[src/rtl/uart_xfer_ctrl.sv]
// Sequencer between the bus-side UART registers and the uart core: TX byte queue with
// idle-gated write strobes, RX 4-phase ack handshake with a holding register and sticky flags.
module uart_xfer_ctrl #(
    parameter int TXQ_AW  = 3,
    parameter int BUSY_TO = 16
) (
    input  logic              clk,
    input  logic              rst,
    input  logic              wr_en,
    input  logic [7:0]        wr_data,
    output logic              txq_full,
    output logic              txq_empty,
    output logic [TXQ_AW:0]   txq_level,
    output logic              tx_drop,
    output logic [7:0]        core_tx_data,
    output logic              core_tx_wr,
    input  logic              core_tx_busy,
    input  logic [7:0]        core_rx_data,
    input  logic              core_rx_avail,
    input  logic              core_rx_error,
    output logic              core_rx_ack,
    input  logic              rd_en,
    output logic [7:0]        rx_data,
    output logic              rx_valid,
    output logic              rx_overrun,
    output logic              rx_err,
    input  logic              clr_flags
);
    localparam int DEPTH = 1 << TXQ_AW;
    localparam int TOW   = $clog2(BUSY_TO + 1);

    typedef enum logic [1:0] {T_IDLE, T_STROBE, T_WAIT_BUSY, T_WAIT_DONE} tx_state_e;
    typedef enum logic {R_IDLE, R_ACK} rx_state_e;

    tx_state_e         tx_state_q, tx_state_d;
    rx_state_e         rx_state_q, rx_state_d;
    logic [7:0]        mem_q [DEPTH];
    logic [TXQ_AW-1:0] wptr_q, wptr_d, rptr_q, rptr_d;
    logic [TXQ_AW:0]   level_q, level_d;
    logic              full_q, full_d, empty_q, empty_d, drop_q, drop_d;
    logic [7:0]        txd_q, txd_d;
    logic              txwr_q, txwr_d;
    logic [TOW-1:0]    to_q, to_d;
    logic              ack_q, ack_d;
    logic [7:0]        rxd_q, rxd_d;
    logic              valid_q, valid_d, ovr_q, ovr_d, err_q, err_d;
    logic              pop, push, ovr_set, err_set;

    always_comb begin
        tx_state_d = tx_state_q;
        txwr_d     = 1'b0;
        txd_d      = txd_q;
        to_d       = to_q;
        pop        = 1'b0;
        case (tx_state_q)
            T_IDLE: begin
                if (!empty_q && !core_tx_busy) begin
                    pop        = 1'b1;
                    txd_d      = mem_q[rptr_q];
                    txwr_d     = 1'b1;
                    tx_state_d = T_STROBE;
                end
            end
            T_STROBE: begin
                to_d       = '0;
                tx_state_d = T_WAIT_BUSY;
            end
            T_WAIT_BUSY: begin
                // A core that never reports busy must not stall the queue forever
                if (core_tx_busy)
                    tx_state_d = T_WAIT_DONE;
                else if (to_q == TOW'(BUSY_TO - 1))
                    tx_state_d = T_IDLE;
                else
                    to_d = to_q + 1'b1;
            end
            T_WAIT_DONE: begin
                if (!core_tx_busy)
                    tx_state_d = T_IDLE;
            end
            default: tx_state_d = T_IDLE;
        endcase
    end

    always_comb begin
        push    = wr_en && (!full_q || pop);
        wptr_d  = push ? wptr_q + 1'b1 : wptr_q;
        rptr_d  = pop ? rptr_q + 1'b1 : rptr_q;
        case ({push, pop})
            2'b10:   level_d = level_q + 1'b1;
            2'b01:   level_d = level_q - 1'b1;
            default: level_d = level_q;
        endcase
        full_d  = (level_d == (TXQ_AW+1)'(DEPTH));
        empty_d = (level_d == '0);
        drop_d  = (wr_en && !push) ? 1'b1 : (clr_flags ? 1'b0 : drop_q);
    end

    always_comb begin
        rx_state_d = rx_state_q;
        ack_d      = ack_q;
        rxd_d      = rxd_q;
        valid_d    = valid_q && !rd_en;
        ovr_set    = 1'b0;
        err_set    = 1'b0;
        case (rx_state_q)
            R_IDLE: begin
                if (core_rx_avail) begin
                    if (!core_rx_error) begin
                        rxd_d   = core_rx_data;
                        valid_d = 1'b1;
                        ovr_set = valid_q && !rd_en;
                    end else begin
                        err_set = 1'b1;
                    end
                    ack_d      = 1'b1;
                    rx_state_d = R_ACK;
                end
            end
            R_ACK: begin
                if (!core_rx_avail) begin
                    ack_d      = 1'b0;
                    rx_state_d = R_IDLE;
                end
            end
            default: rx_state_d = R_IDLE;
        endcase
        ovr_d = ovr_set || (ovr_q && !clr_flags);
        err_d = err_set || (err_q && !clr_flags);
    end

    always_ff @(posedge clk) begin
        if (push)
            mem_q[wptr_q] <= wr_data;
    end

    always_ff @(posedge clk or negedge rst) begin
        if (!rst) begin
            tx_state_q <= T_IDLE;
            rx_state_q <= R_IDLE;
            wptr_q     <= '0;
            rptr_q     <= '0;
            level_q    <= '0;
            full_q     <= 1'b0;
            empty_q    <= 1'b1;
            drop_q     <= 1'b0;
            txd_q      <= '0;
            txwr_q     <= 1'b0;
            to_q       <= '0;
            ack_q      <= 1'b0;
            rxd_q      <= '0;
            valid_q    <= 1'b0;
            ovr_q      <= 1'b0;
            err_q      <= 1'b0;
        end else begin
            tx_state_q <= tx_state_d;
            rx_state_q <= rx_state_d;
            wptr_q     <= wptr_d;
            rptr_q     <= rptr_d;
            level_q    <= level_d;
            full_q     <= full_d;
            empty_q    <= empty_d;
            drop_q     <= drop_d;
            txd_q      <= txd_d;
            txwr_q     <= txwr_d;
            to_q       <= to_d;
            ack_q      <= ack_d;
            rxd_q      <= rxd_d;
            valid_q    <= valid_d;
            ovr_q      <= ovr_d;
            err_q      <= err_d;
        end
    end

    assign txq_full     = full_q;
    assign txq_empty    = empty_q;
    assign txq_level    = level_q;
    assign tx_drop      = drop_q;
    assign core_tx_data = txd_q;
    assign core_tx_wr   = txwr_q;
    assign core_rx_ack  = ack_q;
    assign rx_data      = rxd_q;
    assign rx_valid     = valid_q;
    assign rx_overrun   = ovr_q;
    assign rx_err       = err_q;
endmodule

[config.mk]
export PLATFORM = ihp-sg13g2
export DESIGN_NAME = uart_xfer_ctrl
export DESIGN_NICKNAME = d
export VERILOG_FILES = /design/src/rtl/uart_xfer_ctrl.sv
export SDC_FILE = /design/constraint.sdc
export NUM_CORES = 1
export LEC_CHECK = 0
export ABC_CLOCK_PERIOD_IN_PS = 1300
export BUFFER_PORTS_ARGS = -buffer_cell sg13g2_buf_2
export CAP_MARGIN = 20
export CORE_ASPECT_RATIO = 0.5
export CORE_MARGIN = 18
export CORE_UTILIZATION = 45
export CTS_CLUSTER_DIAMETER = 50
export DETAILED_ROUTE_END_ITERATION = 10
export GPL_ROUTABILITY_DRIVEN = 0
export PLACE_DENSITY = 0.66
export RECOVER_POWER = 25
export SYNTH_ARGS = -nofsm -noshare
export SYNTH_HDL_FRONTEND = slang
export SYNTH_SLANG_ARGS = --single-unit
[constraint.sdc]
create_clock -name clk -period 1.3 [get_ports clk]
set_input_delay 0.13 -clock clk [delete_from_list [all_inputs] [get_ports clk]]
set_output_delay 0.13 -clock clk [all_outputs]
set_load 0.1 [all_outputs]
==> results of run 1 <==
layout by cell type, fill, tap and decap left out, types with 3 or more instances in the layout:
master         netlist  layout
nand2_1             18      18
nand2b_1             4       4
tiehi                1      64
buf_2                4      59
o21ai_1             18      18
buf_8                2       3
nand3_1              6       6
a22oi_1              3       3
a21oi_1             11      11
nand4_1             12      12
dlygate4sd3_1        0       4
nor2_1              10      10
nor3_1               3       3
buf_4                7       3
mux4_1              16      16
xnor2_1              9       9
buf_1               19      22
dfrbpq_1           106     106
buf_16               0      16
nor2b_1             13      13
mux2_1              75      75
inv_1               14      20
worst max-delay path, delay by kind of cell (launching register included):
kind            cells  cell delay [ns]
buf+inv             2             0.34
simple gates        2             0.28
flops               1             0.17
mux                 1             0.17
compound gates      1             0.14
layout make-up:
| type | count | area [sq um] | area share [%] |
|---|---|---|---|
| multi-input cells | 209 | 3100 | 29.6 |
| flip-flops and latches | 106 | 5190 | 49.6 |
| clock inverters | 6 | 32.7 | 0.312 |
| inverters | 14 | 76.2 | 0.728 |
| repair buffers | 90 | 851 | 8.13 |
| clock buffers | 17 | 749 | 7.16 |
| tie cells | 64 | 464 | 4.44 |
report_power, final:
| part | switching, uW | internal (uW) |
|---|---|---|
| Combinational | 1900 | 1840 |
| Sequential | 593 | 6340 |
| Clock | 939 | 1860 |
| Total | 3430 | 10000 |
logic make-up after synthesis:
group,count (synthesis)
mux,91
buf+inv,46
other cells,1
xor+xnor,10
compound gates,35
simple gates,73
flops,106
stage by stage:
step / util [%] / setup TNS [ns] / total power, uW
after floorplan: - / 0 / 9900
after CTS: 56.2 / 0 / 13500
after detailed placement: 51.8 / 0 / 10700
after global placement: 51.8 / 0 / 10700
after global routing: 56.4 / -0.000243 / 14000
final: 56.4 / 0 / 13500
cell usage after synthesis, types with 3 or more instances:
master    instances
nor3_1            3
xnor2_1           9
o21ai_1          18
nand4_1          12
nand2b_1          4
nor2b_1          13
buf_2             4
mux2_1           75
nor2_1           10
inv_1            14
dfrbpq_1        106
buf_4             7
buf_1            19
a22oi_1           3
mux4_1           16
nand2_1          18
a21oi_1          11
nand3_1           6
timing repair:
item                       in CTS  in global routing
hold buffers                    2                  2
resized for setup               0                  4
hold endpoints to repair        3                  2
setup endpoints to repair       0                 62
sequential cells by signal, indices dropped and copies added, names as in the netlist:
signal and count:
mem_q 64, core_tx_data 8, rx_overrun 1, core_tx_wr 1
tx_state_q 2, to_q 5, txq_full 1, rptr_q 3
rx_valid 1, tx_drop 1, txq_level 4, txq_empty 1
wptr_q 3, core_rx_ack 1, rx_state_q 1, rx_data 8
rx_err 1
final timing paths:
kind / endpoint / slack (ns) / from
max in group asynchronous: rx_data[3]$_DFFE_PN0P_ / 0.68 / rst
min in group asynchronous: rptr_q[0]$_DFFE_PN0P_ / 0.09 / rst
min: rx_err$_DFF_PN0_ / 0.02 / core_rx_error
max: mem_q[3][2]$_DFFE_PP_ / 0.08 / tx_state_q[0]$_DFFE_PN0P_
max reg2reg: mem_q[3][2]$_DFFE_PP_ / 0.08 / tx_state_q[0]$_DFFE_PN0P_
min reg2reg: core_rx_ack$_DFFE_PN0P_ / 0.28 / rx_state_q$_DFF_PN0_
routing by layer:
metal   track usage [%]  vias to the layer above  share of wire (%)
Metal3             10.8                        3                 49
Metal2             13.9                     1271                 51
Metal1                -                     1597                  -
Metal5                0                        -                  0
Metal4                0                        0               0.12
==> metrics, run 1 <==
status=complete, but fails checks; failing checks=fanout limit; Routed Metal3 length=6.69 mm; setup bufs post-CTS=0; Slew Limit Fails=0; Worst-path clk slew=0.03 ns; Metal4 wire length=16 microns; Mean Syn Cell Area=24.0 sq um; Tot GR Track Use=6.08%; hold path depth=3; part of the cycle the worst path needs=93.6%; WS Path Type=reg -> reg; chip height=134 microns; effective utilization at floorplan=46.9%; xor/xnor cell area share of the yosys netlist=1.67%; n_diodes=0; Min Hold Slack=0.0224 ns; CTS tree=built; Pre-Repair DR Iteration Count=4; Post-DRT Antenna Nets=0; # Taps=0; final setup margin=0.0830 ns; vias per inst=5.67; Post-Route WL=13.8 mm; DRC=0; Critical-path top delay cell=dfrbpq_1; ys flop type=dfrbpq_1; mapped cell area=8700 sq um; wire per inst=27.2 microns; max-fanout violation count=1; Die ar.=31300 sq um; Synth Warn #=1; Non-Filler Instances=506; Critical Path AT=1.39 ns; share of the synthesized area in the top cell type=59.7%; largest net degree at the start of global routing=17; Num CTS Buffers=17; Critical Path RT=1.48 ns; final setup fails=0; Initial DRC Count=88; synth-to-layout area growth=20.3%; synth top area cells=dfrbpq_1, mux2_1, mux4_1; initial antenna violation count=0; post-synthesis sequential area ratio=59.7%; Compound-Gate Fraction of Synth Area=3.88%; Simple-Gate Fraction of Synth Area=7.46%; fin nets=526; pre-CTS setup slack=0.0228 ns; port bufs=51; largest family of logic cells by synthesized area=multiplexers; worst skew pair latency=0.30 ns; clock tree buffer depth=2; Slew @ Worst Pin=0.339 ns; # IOs=52; worst clock skew=0.00558 ns; Gate Count Post-Synth=362; first-pass GRT wire length=21.2 mm; Final Cell Area=10500 sq um; relative slew slack=86.5%; DP Area=9610 sq um; Peak Freq=822 MHz; htree depth=4; fraction of synthesized area in multiplexers=22.6%; share of cells above drive strength 1=16.2%; fillers=950; Core Rows=25; min Tclk post-route=1.22 ns; gr ovfl total=0; Worst Reg-to-Reg Cells=6; Metal2 wire length=7.04 mm; Hold/Removal Path Class=in -> reg; Inst Count DP=479; Slowest Stage Delay on Critical Path=0.17 ns; width of the chip=233 microns; Root Driver=buf_8; Pleak=0.579 uW; Pwr per Cell Area=1290 nW/um^2; Final Hold Vio Count=0; core area=18600 sq um; max-cap check violation count=0; CP startpoint kind=flop; #FFs+latches synth=106; vias in the first global route=3207; clock sink total=106; Detailed Place HPWL=10.2 mm; Max VDD drop=16.5 mV; CP max FO=8; crit path cell chain=or2_1, o21ai_1, buf_2, nand4_1, buf_1, mux2_1; Worst Setup End Kind=flop; leading area contributor after synthesis=dfrbpq_1; vias=2871; Distinct cells, synth=28
(Power assumes the default switching activity.)
==> run 2, diff against run 1 <==
- CELL_PAD_IN_SITES_DETAIL_PLACEMENT: default -> 2
- CELL_PAD_IN_SITES_GLOBAL_PLACEMENT: default -> 2
- CORE_UTILIZATION: 45 -> 43
- PLACE_DENSITY: 0.66 -> default
- PLACE_DENSITY_LB_ADDON: default -> 0.1
==> run 2 against run 1 <==
Compared with the run above:
- the run still ends with fanout limit unresolved
- clock-buffer cell count is the same
- global-route usage increased by 1.1 points
- clock skew up 0.0016 ns
- clock power about the same
- routed wire length rose by 21%
- total power increased by 1.8%
- cell area grew 0.50%
- worst hold slack worse by 0.0018 ns
- final cell count unchanged
- critical endpoint is now mem_q[6][6]$_DFFE_PP_
- highest routed layer unchanged
==> metrics, run 2 (same netlist as run 1, synthesis figures left out) <==
Hold/Removal Path Class=in -> reg; Worst Path Buf+Inv=2; vias per inst=6.07; share of cells above drive strength 1=17.2%; Largest register FFs=64; CP startpoint kind=flop; clock sink total=106; core area=19700 sq um; worst clock skew=0.00718 ns; pre-CTS setup slack=-0.0313 ns; # IOs=52; Tot GR Track Use=7.22%; chip height=137 microns; width of the chip=237 microns; Metal2 wire length=9.06 mm; Max VDD drop=18.0 mV; DRC=0; Routed Metal3 length=7.47 mm; crit path cell chain=nand2b_2, o21ai_1, buf_2, nand4_1, buf_4, mux2_1; Peak Freq=806 MHz; fin nets=526; hold_sp=core_rx_data[1]; gr ovfl total=0; htree depth=4; unrepaired setup endpoints after global routing=yes; post-layout util=53.4%; Root Driver=buf_8; relative slew slack=85.7%; Register Area=5190 sq um; clock tree buffer depth=2; Pleak=0.638 uW; WS Path Type=reg -> reg; max-fanout violation count=1; Inst Count DP=480; initial antenna violation count=0; largest net degree at the start of global routing=17; first-pass GRT wire length=26.0 mm; Min Hold Slack=0.0207 ns; Pwr per Cell Area=1300 nW/um^2; final setup margin=0.0597 ns; Slowest Stage Delay on Critical Path=0.18 ns; fillers=1131; effective utilization at floorplan=44.1%; n_diodes=0; # Taps=0; max-cap check violation count=0; wire per inst=32.9 microns; CP max FO=8; Slew Limit Fails=0; part of the cycle the worst path needs=95.4%; Worst Setup End Kind=flop; port bufs=51; final setup fails=0; Crit path max-delay family=buffers and inverters; Detailed Place HPWL=12.7 mm; status=complete, but fails checks; Pre-Repair DR Iteration Count=4; Num CTS Buffers=17; most common cell after layout, fill and taps aside=dfrbpq_1; synth-to-layout area growth=20.9%; failing checks=fanout limit; reg-to-reg startpoint=tx_state_q[1]$_DFFE_PN0P_; worst skew pair latency=0.30 ns; Slew @ Worst Pin=0.359 ns; Critical Path RT=1.48 ns; multi-input logic area=3120 sq um; Post-DRT Antenna Nets=0; Core Rows=26; most frequent cells in the layout=dfrbpq_1, mux2_1, tiehi, buf_2, buf_1; min Tclk post-route=1.24 ns; Critical Path AT=1.42 ns; Worst-path clk slew=0.03 ns; CTS tree=built; Post-Route WL=16.7 mm; Reg with most FFs=mem_q; Metal4 wire length=133 microns; Overall Power=13700 uW; vias=3069; Die ar.=32400 sq um; Critical-path top delay cell=dfrbpq_2; vias in the first global route=3527; Final Hold Vio Count=0; CP startpoint=tx_state_q[1]$_DFFE_PN0P_; Non-Filler Instances=506; Initial DRC Count=119
[run 2: changes by cell type in the layout (fill, tap and decap cells not counted), sizes merged]
cell,before,now
buf,103,105
dlygate4sd3,4,2
[run 2: report_power, final]
part	switching [uW]	internal, uW	total [uW]
combinational	2010	1890	3900
sequential	646	6340	6980
clock	958	1860	2820
total	3610	10100	13700
[run 2: routing by layer]
| metal | global-route usage (%) | vias to the layer above | share of wire [%] |
|---|---|---|---|
| Metal1 | - | 1599 | - |
| Metal2 | 17.9 | 1443 | 54 |
| Metal3 | 11.7 | 27 | 45 |
| Metal4 | 0 | 0 | 0.80 |
| Metal5 | 0 | - | 0 |
[run 2: final cells by class]
cell class                 count  share of cell area, %
multi-input combinational    209                   29.6
inverter                      14                  0.724
sequential                   106                   49.4
tie                           64                   4.41
timing repair buffer          90                   8.45
clock buffer                  17                   7.12
clock inverter                 6                  0.310
[run 2: stage by stage]
| stage | TNS (ns) | area (sq um) |
|---|---|---|
| CTS | 0 | 10500 |
| global route | -0.202 | 10500 |
| floorplan | 0 | 9160 |
| finish | 0 | 10500 |
| detailed placement | -0.347 | 9650 |
| global placement | 0 | 9650 |
[run 2: worst reg2reg max path: stages, from the launching register on]
cell and delay (ns):
dfrbpq_2 0.18, nand2b_2 0.11, o21ai_1 0.18, buf_2 0.17, nand4_1 0.15, buf_4 0.17
mux2_1 0.16
[run 2: worst paths after layout]
kind	endpoint	slack (ns)	cells after the start
worst max-delay path	mem_q[6][6]$_DFFE_PP_	0.06	6
worst min-delay path	rx_data[1]$_DFFE_PN0P_	0.02	2
worst max register to register	mem_q[6][6]$_DFFE_PP_	0.06	6
worst min register to register	core_tx_data[7]$_DFFE_PN0P_	0.29	2
max in group asynchronous	core_tx_data[6]$_DFFE_PN0P_	0.60	3
min in group asynchronous	core_tx_data[0]$_DFFE_PN0P_	0.15	1
[run 2: what timing repair did]
action | 4_1_cts | 5_1_grt
resized for setup | 2 | 10
setup buffers | 0 | 1
hold buffers | 2 | 0
hold endpoints to repair | 3 | 0
pin swaps | 0 | 3
setup endpoints to repair | 14 | 57
==> run 3, diff against run 2 <==
- HOLD_SLACK_MARGIN: default -> 0.06
==> run 3 against run 2 <==
Compared with the run above:
- the flow still finishes with violations (fanout limit)
- clock skew is essentially flat
- non-clock buffer count grew 14
- die area unchanged
- critical path type unchanged
- largest cell class unchanged
==> metrics, run 3 (same netlist as run 1, synthesis figures left out) <==
pre-CTS setup slack=-0.0313 ns; final setup fails=0; routing usage on Metal2=18.2%; Core Rows=26; Tot GR Track Use=7.32%; worst skew pair latency=0.30 ns; chip height=137 microns; n_diodes=0; # Taps=0; # IOs=52; width of the chip=237 microns; htree depth=4; DRC=0; most frequent cells in the layout=dfrbpq_1, mux2_1, tiehi, buf_2, buf_1; Root Driver=buf_8; Final Hold Vio Count=0; Pwr per Cell Area=1280 nW/um^2; Peak Freq=801 MHz; Critical-path top delay cell=o21ai_1; crit path cell chain=nand2b_2, o21ai_1, buf_2, nand4_1, buf_8, mux2_1; hold path depth=2; CP startpoint kind=flop; CTS tree=built; CP max FO=8; Metal4 Usage GRT=0%; Detailed Place HPWL=12.7 mm; final setup margin=0.0519 ns; Slew @ Worst Pin=0.363 ns; max-cap check violation count=0; part of the cycle the worst path needs=96.0%; Hold/Removal Path Class=in -> reg; Worst Reg-to-Reg Cells=6; critical path depth=6; Worst Path Buf+Inv=2; Post-Route WL=17.0 mm; Pleak=0.628 uW; WS Path Type=reg -> reg; vias=3127; gr busiest metal=Metal2; clock sink total=106; Num CTS Buffers=17; Critical Path RT=1.48 ns; status=complete, but fails checks; effective utilization at floorplan=44.1%; vias per inst=6.01; worst clock skew=0.00745 ns; Worst-path clk slew=0.03 ns; Largest register FFs=64; vias in the first global route=3593; clock tree buffer depth=2; fin nets=540; Max VDD drop=18.0 mV; core area=19700 sq um; Initial DRC Count=130; relative slew slack=85.5%; Crit path max-delay family=buffers and inverters; synth-to-layout area growth=23.6%; share of cells above drive strength 1=16.9%; first-pass GRT wire length=26.5 mm; Slew Limit Fails=0; port bufs=51; Post-DRT Antenna Nets=0; min Tclk post-route=1.25 ns; Die ar.=32400 sq um; gr ovfl total=0; largest net degree at the start of global routing=17; Reg with most FFs=mem_q; most common cell after layout, fill and taps aside=dfrbpq_1; Pre-Repair DR Iteration Count=4; failing checks=fanout limit; max-fanout violation count=1; GRT Metal3 Usage=11.8%; wire per inst=32.7 microns; Slowest Stage Delay on Critical Path=0.19 ns; unrepaired setup endpoints after global routing=yes; Critical Path AT=1.43 ns; Min Hold Slack=0.0817 ns; Worst Setup End Kind=flop; TNS Setup=0 ns; initial antenna violation count=0
[run 3: final cells by class]
type,count,area (sq um)
clock buffers,17,749
clock inverters,6,32.7
fillers,1115,8960
inverters,14,76.2
multi-input cells,209,3120
flip-flops and latches,106,5190
tie cells,64,464
repair buffers,104,1120
[run 3: worst reg2reg max path: stages (launching register included)]
cell and delay (ns):
dfrbpq_2 0.18, nand2b_2 0.11, o21ai_1 0.19, buf_2 0.17
nand4_1 0.19, buf_8 0.15, mux2_1 0.14
[run 3: final timing paths]
kind,from,to,slack [ns]
worst max register to register,tx_state_q[1]$_DFFE_PN0P_,mem_q[1][2]$_DFFE_PP_,0.05
min in group asynchronous,rst,core_tx_data[0]$_DFFE_PN0P_,0.51
worst max-delay path,tx_state_q[1]$_DFFE_PN0P_,mem_q[1][2]$_DFFE_PP_,0.05
worst min register to register,core_tx_data[7]$_DFFE_PN0P_,core_tx_data[7]$_DFFE_PN0P_,0.29
worst min-delay path,wr_data[3],mem_q[4][3]$_DFFE_PP_,0.08
max in group asynchronous,rst,txq_full$_DFF_PN0_,0.25
[run 3: per-layer routing]
metal   wire, microns  share of wire (%)
Metal3           7550                 44
Metal5              0                  0
Metal4            114               0.67
Metal2           9330                 55
[run 3: repair_timing]
action	in CTS	in global routing
setup buffers	0	1
endpoints found under the hold margin	19	1
pin swaps	0	3
hold buffers	15	1
gates resized for setup	2	11
endpoints found under the setup margin	14	58
[run 3: report_power, final]
part | total (uW) | switching [uW] | internal (uW)
clock | 2820 | 957 | 1860
sequential | 6990 | 647 | 6340
combinational | 3930 | 2020 | 1910
total | 13700 | 3620 | 10100
[run 3: metrics by stage]
step	std cells	utilization, %	area (sq um)	total power (uW)
5_1_grt	520	54.5	10800	14400
3_5_place_dp	480	48.9	9650	10900
6_report	520	54.5	10800	13700
4_1_cts	518	54.1	10700	13800
2_1_floorplan	425	-	9160	9900
3_3_place_gp	480	48.9	9650	10700
